File: config.mk
export PLATFORM = ihp-sg13g2
export DESIGN_NAME = baby_run_controller
export DESIGN_NICKNAME = d
export VERILOG_FILES = /design/src/rtl/baby_ctrl_pkg.sv /design/src/rtl/baby_run_controller_key_edge_detect.sv /design/src/rtl/baby_run_controller.sv
export SDC_FILE = /design/constraint.sdc
export NUM_CORES = 1
export LEC_CHECK = 0
export ABC_AREA = 1
export BUFFER_PORTS_ARGS = -buffer_cell sg13g2_buf_2
export CAP_MARGIN = 40
export CORE_AREA = 18 18 81 84
export CTS_BUF_LIST = sg13g2_buf_8
export DETAILED_ROUTE_END_ITERATION = 7
export DIE_AREA = 0 0 99 102
export HOLD_SLACK_MARGIN = 0.06
export PLACE_DENSITY = 0.41
export SLEW_MARGIN = 20
export SYNTH_ARGS = -nofsm -noshare
export SYNTH_HDL_FRONTEND = slang
export SYNTH_SLANG_ARGS = --single-unit
File: constraint.sdc
create_clock -name s_clock -period 0.95 [get_ports s_clock]
set_clock_uncertainty 0.15 [all_clocks]
set_input_delay 0.19 -clock s_clock [delete_from_list [all_inputs] [get_ports s_clock]]
set_output_delay 0.19 -clock s_clock [all_outputs]
set_load 0.1 [all_outputs]
File: src/rtl/baby_ctrl_pkg.sv
// baby_ctrl_pkg: shared state encoding and widths for the Baby run controller
package baby_ctrl_pkg;
  typedef enum logic [1:0] {
    STOP   = 2'd0,
    FETCH  = 2'd1,
    DECODE = 2'd2,
    EXEC   = 2'd3
  } state_t;
  localparam int EXEC_CNT_W = 4;
endpackage

File: src/rtl/baby_run_controller_key_edge_detect.sv
// key_edge_detect: one-shot rising-edge detector for a console key, sampled on tick cycles
module key_edge_detect (
  input  logic s_clock,
  input  logic reset,
  input  logic tick,
  input  logic key_in,
  output logic edge_out
);
  logic prev;
  // remember the key level only on tick cycles so edges seen between ticks are not lost
  always_ff @(posedge s_clock or posedge reset)
    if (reset) prev <= 1'b0;
    else if (tick) prev <= key_in;
  assign edge_out = key_in & ~prev;
endmodule

File: src/rtl/baby_run_controller.sv
// baby_run_controller: fetch/decode/execute sequencer with run/stop/step control; `BABY_INSTR_COUNTER_EN adds instr_count
module baby_run_controller
  import baby_ctrl_pkg::*;
#(
  parameter int EXEC_CYCLES = 1
) (
  input  logic reset,
  input  logic s_clock,
  input  logic tick,
  input  logic run_key,
  input  logic stop_key,
  input  logic step_key,
  input  logic halt_req,
  output logic phase_fetch,
  output logic phase_decode,
  output logic phase_exec,
  output logic instr_done,
  output logic running,
  output logic stopped
`ifdef BABY_INSTR_COUNTER_EN
  ,
  output logic [15:0] instr_count
`endif
);
  localparam logic [EXEC_CNT_W-1:0] LAST = EXEC_CNT_W'(EXEC_CYCLES - 1);
  state_t state, state_next;
  logic [EXEC_CNT_W-1:0] exec_cnt;
  logic run_edge, stop_edge, step_edge;
  logic latch, latch_next, step_pend;
  key_edge_detect u_run (.s_clock(s_clock), .reset(reset), .tick(tick), .key_in(run_key), .edge_out(run_edge));
  key_edge_detect u_stop (.s_clock(s_clock), .reset(reset), .tick(tick), .key_in(stop_key), .edge_out(stop_edge));
  key_edge_detect u_step (.s_clock(s_clock), .reset(reset), .tick(tick), .key_in(step_key), .edge_out(step_edge));
  // run latch: clear side (stop key or STP at instruction end) dominates the run key
  assign latch_next = (latch | run_edge) & ~(stop_edge | (halt_req & instr_done));
  // state register, advancing only on tick cycles
  always_ff @(posedge s_clock or posedge reset)
    if (reset) state <= STOP;
    else if (tick) state <= state_next;
  // next state: leave STOP on run or a pending step, stop only at an instruction boundary
  always_comb begin
    state_next = state;
    unique case (state)
      STOP:    state_next = (latch_next | step_pend) ? FETCH : STOP;
      FETCH:   state_next = DECODE;
      DECODE:  state_next = EXEC;
      EXEC:    state_next = instr_done ? (latch_next ? FETCH : STOP) : EXEC;
      default: state_next = STOP;
    endcase
  end
  // one-hot phase outputs decoded from state and the exec counter
  always_comb begin
    phase_fetch  = state == FETCH;
    phase_decode = state == DECODE;
    phase_exec   = state == EXEC;
    stopped      = state == STOP;
    instr_done   = state == EXEC && exec_cnt == LAST;
    running      = latch;
  end
  // run latch, step request and exec cycle counter
  always_ff @(posedge s_clock or posedge reset)
    if (reset) begin
      latch     <= 1'b0;
      step_pend <= 1'b0;
      exec_cnt  <= '0;
    end else if (tick) begin
      latch     <= latch_next;
      step_pend <= (state == STOP && state_next == FETCH) ? 1'b0 :
                   (step_edge && state == STOP && !latch_next) ? 1'b1 : step_pend;
      exec_cnt  <= state == EXEC ? exec_cnt + 1'b1 : '0;
    end
`ifdef BABY_INSTR_COUNTER_EN
  // completed-instruction counter, wrapping at 16 bits
  always_ff @(posedge s_clock or posedge reset)
    if (reset) instr_count <= '0;
    else if (tick && instr_done) instr_count <= instr_count + 16'd1;
`endif
endmodule

Word-level counts from Yosys, hierarchy flattened. Cells that the tools add are included.

Register bits after elaboration: 11. Logic and storage cells: 40.

Eq/ne operators: 4. Reductions and logical operators: 9. Bitwise gates (word level): 12. Mux-type cells: 7. $add $sub $neg: 1.

Operator list (count): $pmux W2 S4 (1); $and A1 B1 Y1 (5); $add A4 B1 Y4 const B (1); $eq A2 B1 Y1 const B (2); $eq A2 B2 Y1 const B (2); $logic_and A1 B1 Y1 (4); $logic_not A4 Y1 (1); $mux W1 (4); $mux W4 (1); $not A1 Y1 (4); $or A1 B1 Y1 (3); $logic_not A2 Y1 (1); $mux W2 (1); $reduce_and A2 Y1 (1); $reduce_bool A2 Y1 (1); $logic_not A1 Y1 (1).

Logic depth before layout (Yosys ltp). Gate-level depths: netlist (run 1).

Word-level depth: 13. Depth in mapped cells: 7. Depth with buffers taken out: 7.

Cells and area by module. From an unflattened synthesis (run 1), not the netlist that was laid out.

Cells, all modules: 76. Area total of the unflattened synthesis: 1110.4 um2.

Modules (own cells, without submodules): baby_run_controller (cells each 55, sequential area each 391.9 um2, times used 1, area each 789.2 um2); key_edge_detect (cells each 7, sequential area each 49.0 um2, times used 3, area each 107.0 um2).

Worst setup path after synthesis (run 1). Ideal clock, no wire load.

Path type: register to register. Start point: reg state[0]. End point: reg step_pend. Arrival time: 1.215 ns. Slack: -0.546 ns. Buffers on the path: 0. Clock period less this slack: 1.496 ns. Cell stages (with the launch flop): 4. Data required time: 0.668 ns. Path through: dfrbpq_1 -> nor2_1 -> nand4_1 -> o21ai_1.

Elaborated cells on any way between the ends: 22. Classes of those cells: eq/ne (4); mux (5); bitwise (5); reduce/logical (8).

RTL lines: start, declared (line baby_run_controller.sv:26) `state_t state, state_next;`; start signal, assigned (line baby_run_controller.sv:38) `else if (tick) state <= state_next;`; $logic_not A2 Y1 *; named net stopped (line baby_run_controller.sv:19) `output logic stopped`; $pmux W2 S4 (line baby_run_controller.sv:42) `unique case (state)`; $eq A2 B1 Y1 (line baby_run_controller.sv:67) `step_pend <= (state == STOP && state_next == FETCH) ? 1'b0 :`; $logic_and A1 B1 Y1 (line baby_run_controller.sv:67); $reduce_bool A2 Y1 (no source line); $reduce_and A2 Y1 (no source line); end signal, assigned (line baby_run_controller.sv:67); end, declared (line baby_run_controller.sv:29) `logic latch, latch_next, step_pend;`.

The timed path passes the listed nets; every way through them passes the cells marked *. A chain may end at the register's enable or synchronous reset.

Worst setup path in the final report (run 1).
Start point: reg state[1]. End point: out instr_done.

Longest elaborated chain between the ends: 2.

RTL lines: $eq A2 B2 Y1 (line baby_run_controller.sv:56) `instr_done = state == EXEC && exec_cnt == LAST;`; $logic_and A1 B1 Y1 (line baby_run_controller.sv:56); end, declared (line baby_run_controller.sv:17) `output logic instr_done,`.

Every way passes these cells.

==> results.yml, run 1 <==
route:
  first_pass_iters: 3
  ant_nets: 0
  viasPerCell: 5.01
  routed_wl_microns: 2000
  metal4RoutedLength_microns: 22
  routedWlPerCell_microns: 18.9
  dr.first_iter.drc_count: 22
  drc: 0
  routed.top_layer: "Metal4"
  dr_wl_metal3_microns: 792
  vias: 531
  wl_metal2_microns: 1190
clock_tree:
  clk_latency_ns: 0.13
  cts_tree: "done"
  postCtsHoldBufs: 0
  cts_buffers: 3
  cts_max_level: 1
  clockBufferDepth: 2
  clock-root-buffer: "buf_8"
  clkTransAtPathRegs_ns: 0.03
  clock_sinks: 11
global_routing:
  antenna_found_initial: 0
  grt_usage: 0.0323
  grt-ovfl-total: 0
  grt_max_degree: 9
  grt_pass1_vias: 616
  grt_pass1_wl_microns: 3410
timing:
  hold_viol: 0
  drv_slew: 0
  timing.fmax_mhz: 915
  hold_ws_ns: 0.0948
  min_period_over_period: 1.15
  layout_min_cycle_time_ns: 1.09
  drv_fanout: 0
  finalSetupViolCount: 8
  maxSlewHeadroom: 0.915
  tightest_slew_ns: 0.214
  rsz0062_at_grt: "yes"
  setup_slack_ns: -0.143
floorplanning:
  die_height_microns: 102
  nWellTaps: 0
  ioPinCount: 13
  dieArea_sq_mm: 0.0101
  rows: 17
  start_util: 0.253
  die_x_microns: 99
  core_sq_mm: 0.00401
worst_hold_path:
  holdPathStages: 3
  hold_end: "u_step.prev$_DFFE_PP0P_"
  hp-start: "step_key"
  min_path_type: "primary input to register"
worst_setup_path:
  slowest_stage: "dfrbpq_2"
  path_max_fanout: 3
  rr_endpoint: "state[0]$_DFFE_PP0P_"
  cp_slowest_stage_delay_ns: 0.19
  critPathBufInv: 4
  worst-path-stages: 6
  critPathRequiredTime_ns: 0.61
  rrSetupSlack_ns: -0.10
  critical_path_class: "register to output pin"
  arrival_ns: 0.75
  r2r_start: "state[1]$_DFFE_PP0P_"
  worstSetupEndpointType: "output pin"
  cp_cell_sequence: "nand2_2 > inv_8 > nand3_1 > buf_2 > inv_4 > buf_16"
  start_kind: "register"
  r2r_cells: 9
  crit_family: "buffers and inverters"
status:
  status: "finished, violations left"
  violations: "setup timing"
yosys:
  synth_fp_nets: 74
  ys_ff_latch: 11
  netlist_instances: 67
  synth_area_leaders: "dfrbpq_1, nand2_1, nor2_1"
  synth_top_area_share: 0.531
  avgSynthCellArea_sq_um: 15.1
  yosysSeqAreaShare: 0.531
  yosys.area.top_type: "dfrbpq_1"
  syn_area_sq_mm: 0.00101
  yosys_warnings: 1
  synth_cell_types: 19
flow_run:
  maxCapViolCount: 0
pwr:
  leakage_uw: 0.164
  ir_drop_uv: 8850
  cellPowerDensity_mw_per_mm2: 1600
final_layout:
  syn_to_final_growth_pct: 56.0
  diodes: 0
  drive_gt1_frac: 0.396
  fin_nets: 114
  filler_cell_count: 259
place:
  pre_cts_slack_ns: -0.0386
  io_buffers: 12
  gp_congestion: 0.479
  dpl.hpwl_microns: 1540
-- layout make-up --
class,instances,area (sq um),area share
Clock buffer,3,70.8,0.0447
Multi-Input combinational cell,44,430,0.272
Inverter,11,79.8,0.0505
Clock inverter,1,5.44,0.00344
Sequential cell,11,544,0.344
Timing Repair Buffer,36,452,0.286
-- worst max path at each step --
stage,start,end,slack (ns)
after floorplan,state[0]$_DFFE_PP0P_,step_pend$_DFFE_PP0P_,-0.17
after global placement,state[0]$_DFFE_PP0P_,instr_done,-0.04
after detailed placement,state[0]$_DFFE_PP0P_,instr_done,-0.04
after CTS,state[1]$_DFFE_PP0P_,instr_done,-0.16
after global routing,state[0]$_DFFE_PP0P_,instr_done,-0.19
final,state[1]$_DFFE_PP0P_,instr_done,-0.14
-- power breakdown --
group          total, uW  internal, uW  switching (uW)
Clock                351           236             115
Sequential           857           810            47.0
Combinational       1320           605             718
Total               2530          1650             881
-- timing repair --
item                                   in CTS  in global routing
gates resized for setup                     3                 10
setup buffers                               8                  2
setup endpoints to repair                   7                 13
endpoints found under the hold margin       0                  0
pin swaps                                   3                  1
-- cell usage in the layout, fill, tap and decap left out, drive strengths merged --
cell,count
a21oi,7
o21ai,4
dfrbpq,11
nand3,1
nand2,11
mux2,1
inv,12
nor2,10
nand2b,1
nor2b,4
buf,39
a22oi,2
nand4,3
-- Yosys cell counts, drive strengths merged --
cell type   n
o21ai       4
mux2        1
nand3       1
buf         1
nand4       3
a21oi       7
nor2       10
nor2b       4
nand2      11
a22oi       2
nand2b      1
dfrbpq     11
inv        11
-- per-layer routing --
metal   vias up  track usage
Metal1      303            -
Metal2      220       0.0856
Metal3        8       0.0476
Metal4        0            0
Metal5        -            0
-- kinds of logic after synthesis --
family                 count (synthesis)  synth area share
flip-flops                            11             0.531
AND/OR/NAND/NOR                       30             0.252
buffers and inverters                 12            0.0734
AO/OA/AOI/OAI                         13             0.125
multiplexers                           1            0.0179
-- worst reg2reg max path: stages, from the launching register on --
cell and delay (ns):
dfrbpq_2 0.19, nand2_2 0.09, inv_8 0.03, nand3_1 0.09, buf_1 0.09, buf_2 0.08
a21oi_2 0.06, nor2b_1 0.05, nor2b_2 0.05, a21oi_2 0.05
-- sequential cells by signal (all words and copies together) (netlist names) --
name / cells
running: 1
u_run.prev: 1
step_pend: 1
u_step.prev: 1
state: 2
exec_cnt: 4
u_stop.prev: 1
-- stage by stage --
stage               setup TNS [ns]  area (sq um)  power (uW)  std cells  utilization
floorplan                   -0.447          1040        1540         67            -
global placement           -0.0700          1420        2070         96        0.354
detailed placement         -0.0534          1420        2070         96        0.354
CTS                         -0.657          1560        2510        106        0.389
global route                 -1.01          1580        2660        106        0.395
finish                      -0.550          1580        2530        106        0.395
Power figures use the tool's default switching activity.
==> inputs of run 2 (changes only) <==
--- a/config.mk
+++ b/config.mk
@@ -8,12 +8,14 @@
 export ABC_AREA = 1
 export BUFFER_PORTS_ARGS = -buffer_cell sg13g2_buf_2
 export CAP_MARGIN = 40
+export CELL_PAD_IN_SITES_DETAIL_PLACEMENT = 1
+export CELL_PAD_IN_SITES_GLOBAL_PLACEMENT = 1
 export CORE_AREA = 18 18 81 84
 export CTS_BUF_LIST = sg13g2_buf_8
 export DETAILED_ROUTE_END_ITERATION = 7
 export DIE_AREA = 0 0 99 102
 export HOLD_SLACK_MARGIN = 0.06
-export PLACE_DENSITY = 0.41
+export PLACE_DENSITY = 0.52
 export SLEW_MARGIN = 20
 export SYNTH_ARGS = -nofsm -noshare
 export SYNTH_HDL_FRONTEND = slang
==> run 2 against run 1 <==
  * The run still ends with setup timing unresolved
  * Critical endpoint unchanged
  * Sequential share of layout area shrank 1.6 points
  * First-iteration DRC count grew 86%
  * Maximum frequency decreased by 1.5%
  * Clock power is 1% higher
  * Worst setup slack got worse by 0.016 ns
  * Total power is 4.6% higher
  * Utilization up 1.9 points
  * Combinational power increased by 9%
  * Register-to-register slack is essentially flat
  * Via count rose by 1.9%
==> results.yml, run 2 (synthesis gave the netlist of run 1 again) <==
status:
  status: "finished, violations left"
  violations: "setup timing"
global_routing:
  grt_pass1_wl_microns: 3700
  grt_max_degree: 9
  top_usage_layer: "Metal2"
  grt_use_metal2: 0.0842
  grt_usage: 0.0333
  grt_use_metal4: 0
  grt-ovfl-total: 0
  antenna_found_initial: 0
  metal3_usage: 0.0520
  grt_pass1_vias: 629
clock_tree:
  cts_max_level: 1
  clkTransAtPathRegs_ns: 0.03
  clock_sinks: 11
  clk_latency_ns: 0.12
  cts_buffers: 3
  cts_tree: "done"
  clockBufferDepth: 2
  clock-root-buffer: "buf_8"
final_layout:
  fin_nets: 116
  diodes: 0
  syn_to_final_growth_pct: 63.7
  largest_register_ffs: 4
  top_register: "exec_cnt"
  final_common_cell: "buf_1"
  final_cells: 108
  drive_gt1_frac: 0.407
  reg.largest.list: "exec_cnt: 4 flops, state: 2 flops"
  layout_common_cells: "buf_1, buf_2, inv_1"
floorplanning:
  nWellTaps: 0
  die_height_microns: 102
  start_util: 0.253
  dieArea_sq_mm: 0.0101
  core_sq_mm: 0.00401
  ioPinCount: 13
  die_x_microns: 99
  rows: 17
worst_setup_path:
  worst-path-stages: 6
  r2r_cells: 6
  start_kind: "register"
  worstSetupEndpointType: "output pin"
  startpoint: "state[0]$_DFFE_PP0P_"
  path_max_fanout: 3
  critPathBufInv: 4
  r2r_start: "state[0]$_DFFE_PP0P_"
  arrival_ns: 0.77
  crit_family: "buffers and inverters"
  cp_cell_sequence: "nand2_2 > inv_8 > nand3_1 > buf_2 > inv_4 > buf_16"
  critPathRequiredTime_ns: 0.61
  cp_slowest_stage_delay_ns: 0.19
  critical_path_class: "register to output pin"
  slowest_stage: "dfrbpq_2"
timing:
  timing.fmax_mhz: 902
  maxSlewHeadroom: 0.913
  finalSetupViolCount: 8
  tns_ns: -0.729
  hold_ws_ns: 0.0866
  drv_fanout: 0
  hold_viol: 0
  layout_min_cycle_time_ns: 1.11
  drv_slew: 0
  rsz0062_at_grt: "yes"
  tightest_slew_ns: 0.218
  min_period_over_period: 1.17
  setup_slack_ns: -0.159
flow_run:
  maxCapViolCount: 0
route:
  wl_metal2_microns: 1150
  viasPerCell: 5.01
  dr.first_iter.drc_count: 41
  drc: 0
  routedWlPerCell_microns: 19.3
  metal4RoutedLength_microns: 7
  routed_wl_microns: 2080
  vias: 541
  dr_wl_metal3_microns: 923
  first_pass_iters: 3
  ant_nets: 0
pwr:
  leakage_uw: 0.151
  cellPowerDensity_mw_per_mm2: 1590
  ir_drop_uv: 9210
place:
  dpl.hpwl_microns: 1710
  gp_congestion: 0.475
  post-place-cells: 98
  io_buffers: 12
worst_hold_path:
  min_path_type: "primary input to register"
  holdPathStages: 3
  hp-start: "step_key"
-- run 2: changes by cell type in the layout (fill, tap and decap cells not counted), sizes merged --
cell and delta:
buf +2
-- run 2: final timing paths --
path / to / slack, ns
min in group asynchronous: running$_DFFE_PP0P_ / 0.26
worst min register to register: step_pend$_DFFE_PP0P_ / 0.14
max in group asynchronous: exec_cnt[3]$_DFFE_PP0P_ / 0.27
worst min-delay path: u_step.prev$_DFFE_PP0P_ / 0.09
worst max register to register: step_pend$_DFFE_PP0P_ / -0.11
worst max-delay path: instr_done / -0.16
-- run 2: tightest hold or removal path, delay by kind of cell --
family	cells	cell delay [ns]
buffers and inverters	1	0.06
AOI/OAI and AO/OA	1	0.04
and+or+nand+nor	1	0.04
-- run 2: through the flow --
stage	util	worst slack (ns)	power (uW)	instance area, sq um
CTS	0.404	-0.152	2600	1620
finish	0.414	-0.159	2650	1660
floorplan	-	-0.172	1540	1040
global placement	0.367	-0.0576	2120	1470
detailed placement	0.367	-0.0495	2140	1470
global route	0.414	-0.213	2790	1660
-- run 2: cell type report --
class,count,area [sq um]
Clock buffer,3,70.8
Clock inverter,1,5.44
Fill cell,288,2350
Inverter,11,79.8
Multi-Input combinational cell,44,446
Sequential cell,11,544
Timing Repair Buffer,38,513
-- run 2: power by group --
group / internal [uW] / total [uW] / switching (uW)
Combinational: 686 / 1440 / 750
Sequential: 810 / 857 / 46.7
Clock: 236 / 355 / 119
Total: 1730 / 2650 / 916
-- run 2: what timing repair did --
action / CTS / global route
resized for setup: 8 / 10
gates cloned: 0 / 0
hold buffers: 0 / 0
setup buffers: 8 / 7
endpoints found under the setup margin: 9 / 12
endpoints found under the hold margin: 0 / 0
pin swaps: 2 / 5
-- run 2: metal layers --
layer	vias to the layer above	part of all wire
Metal3	2	0.44
Metal5	-	0
Metal4	0	0.0034
Metal2	233	0.55
Metal1	306	-
==> inputs of run 3 (changes only) <==
--- a/config.mk
+++ b/config.mk
@@ -14,8 +14,10 @@
 export CTS_BUF_LIST = sg13g2_buf_8
 export DETAILED_ROUTE_END_ITERATION = 7
 export DIE_AREA = 0 0 99 102
+export GPL_ROUTABILITY_DRIVEN = 0
 export HOLD_SLACK_MARGIN = 0.06
 export PLACE_DENSITY = 0.52
+export REMOVE_ABC_BUFFERS = 1
 export SLEW_MARGIN = 20
 export SYNTH_ARGS = -nofsm -noshare
 export SYNTH_HDL_FRONTEND = slang
==> run 3 against run 2 <==
  * The flow still finishes with violations (setup timing)
  * Global-route usage up 0.14 points
  * Die area did not move
  * Hold slack improved by 0.025 ns
  * Sequential power barely moved
  * Cell count up 2.8%
  * Clock power rose by 1%
  * Total power down 3.1%
  * Utilization fell by 0.59 points
  * Critical path type unchanged
  * Largest power group unchanged
==> results.yml, run 3 (synthesis gave the netlist of run 1 again) <==
floorplanning:
  die_height_microns: 102
  rows: 17
  die_x_microns: 99
  ioPinCount: 13
  start_util: 0.253
  core_sq_mm: 0.00401
  dieArea_sq_mm: 0.0101
  nWellTaps: 0
final_layout:
  syn_to_final_growth_pct: 61.4
  diodes: 0
  final_common_cell: "buf_1"
  reg.largest.list: "exec_cnt: 4 flops, state: 2 flops"
  drive_gt1_frac: 0.387
  final_cell_area_sq_mm: 0.00164
  top_register: "exec_cnt"
  layout_common_cells: "buf_1, buf_2, nand2_1"
  final_cells: 111
  fin_nets: 119
  largest_register_ffs: 4
worst_setup_path:
  start_kind: "register"
  worstSetupEndpointType: "output pin"
  critPathRequiredTime_ns: 0.61
  crit_family: "buffers and inverters"
  cp_cell_sequence: "nand2_2 > inv_4 > nand3_1 > inv_2 > buf_16"
  slowest_stage: "dfrbpq_2"
  path_max_fanout: 3
  arrival_ns: 0.74
  critical_path_class: "register to output pin"
  cp_slowest_stage_delay_ns: 0.20
  critPathBufInv: 3
  rrSetupSlack_ns: -0.06
pwr:
  ir_drop_uv: 8500
  leakage_uw: 0.150
  cellPowerDensity_mw_per_mm2: 1570
route:
  drc: 0
  routedWlPerCell_microns: 20.9
  first_pass_iters: 4
  viasPerCell: 4.99
  dr.first_iter.drc_count: 18
  vias: 554
  dr_wl_metal3_microns: 784
  wl_metal2_microns: 1530
  ant_nets: 0
  routed_wl_microns: 2320
  metal4RoutedLength_microns: 7
timing:
  timing.fmax_mhz: 929
  tns_ns: -0.402
  tightest_slew_ns: 0.215
  hold_ws_ns: 0.112
  hold_viol: 0
  drv_slew: 0
  min_period_over_period: 1.13
  rsz0062_at_grt: "yes"
  drv_fanout: 0
  maxSlewHeadroom: 0.914
  setup_slack_ns: -0.126
  finalSetupViolCount: 7
  layout_min_cycle_time_ns: 1.08
clock_tree:
  clock_sinks: 11
  cts_tree: "done"
  clockBufferDepth: 2
  clk_latency_ns: 0.13
  cts_buffers: 3
  postCtsHoldBufs: 0
  clock-root-buffer: "buf_8"
  clkTransAtPathRegs_ns: 0.03
  cts_max_level: 1
place:
  dpl-instance-area_sq_mm: 0.00144
  dpl.hpwl_microns: 1730
  post-place-cells: 99
  io_buffers: 12
worst_hold_path:
  min_path_type: "primary input to register"
status:
  status: "finished, violations left"
  violations: "setup timing"
global_routing:
  grt_pass1_vias: 607
  grt_max_degree: 9
  antenna_found_initial: 0
  grt_usage: 0.0346
  grt_pass1_wl_microns: 3790
  grt-ovfl-total: 0
flow_run:
  maxCapViolCount: 0
-- run 3: cell count changes in the layout (fill, tap and decap cells not counted), sizes merged --
cell,previous run,this run
buf,41,44
-- run 3: worst paths after layout --
kind,startpoint,end,cells past startpoint
max,state[1]$_DFFE_PP0P_,instr_done,5
min,step_key,u_step.prev$_DFFE_PP0P_,3
max reg2reg,state[1]$_DFFE_PP0P_,state[0]$_DFFE_PP0P_,8
min reg2reg,u_run.prev$_DFFE_PP0P_,u_run.prev$_DFFE_PP0P_,2
max in group asynchronous,reset,u_run.prev$_DFFE_PP0P_,3
min in group asynchronous,reset,state[0]$_DFFE_PP0P_,3
-- run 3: repair_timing --
| item | in CTS | in global routing |
|---|---|---|
| resized for setup | 8 | 9 |
| setup endpoints to repair | 9 | 11 |
| pin swaps | 4 | 5 |
| setup buffers | 16 | 3 |
-- run 3: cell type report --
| class | instances | area (sq um) |
|---|---|---|
| clock buffer | 3 | 70.8 |
| clock inverter | 1 | 5.44 |
| fill | 301 | 2370 |
| inverter | 11 | 68.9 |
| multi-input combinational | 44 | 439 |
| sequential | 11 | 544 |
| timing repair buffer | 41 | 508 |
-- run 3: worst reg2reg max path: stages, from the launching register on --
cell and delay, ns:
dfrbpq_2 0.20, nand2_2 0.07, inv_4 0.03, nand3_1 0.13
buf_1 0.11, a21oi_2 0.07, nor2b_2 0.04, nor2b_2 0.05
a21oi_2 0.05
-- run 3: report_power, final --
part | switching [uW] | internal, uW
clock network | 124 | 236
registers | 49.5 | 808
logic | 735 | 612
-- run 3: metrics by stage --
stage / util / total power [uW] / worst slack [ns]
floorplan: - / 1480 / -0.546
finish: 0.408 / 2560 / -0.126
CTS: 0.395 / 2510 / -0.136
global placement: 0.358 / 2050 / -0.0795
detailed placement: 0.358 / 2060 / -0.0700
global route: 0.408 / 2680 / -0.170
-- run 3: metal layers --
| layer | share of wire | global-route usage |
|---|---|---|
| Metal2 | 0.66 | 0.103 |
| Metal3 | 0.34 | 0.0420 |
| Metal5 | 0 | 0 |
| Metal4 | 0.0030 | 0 |
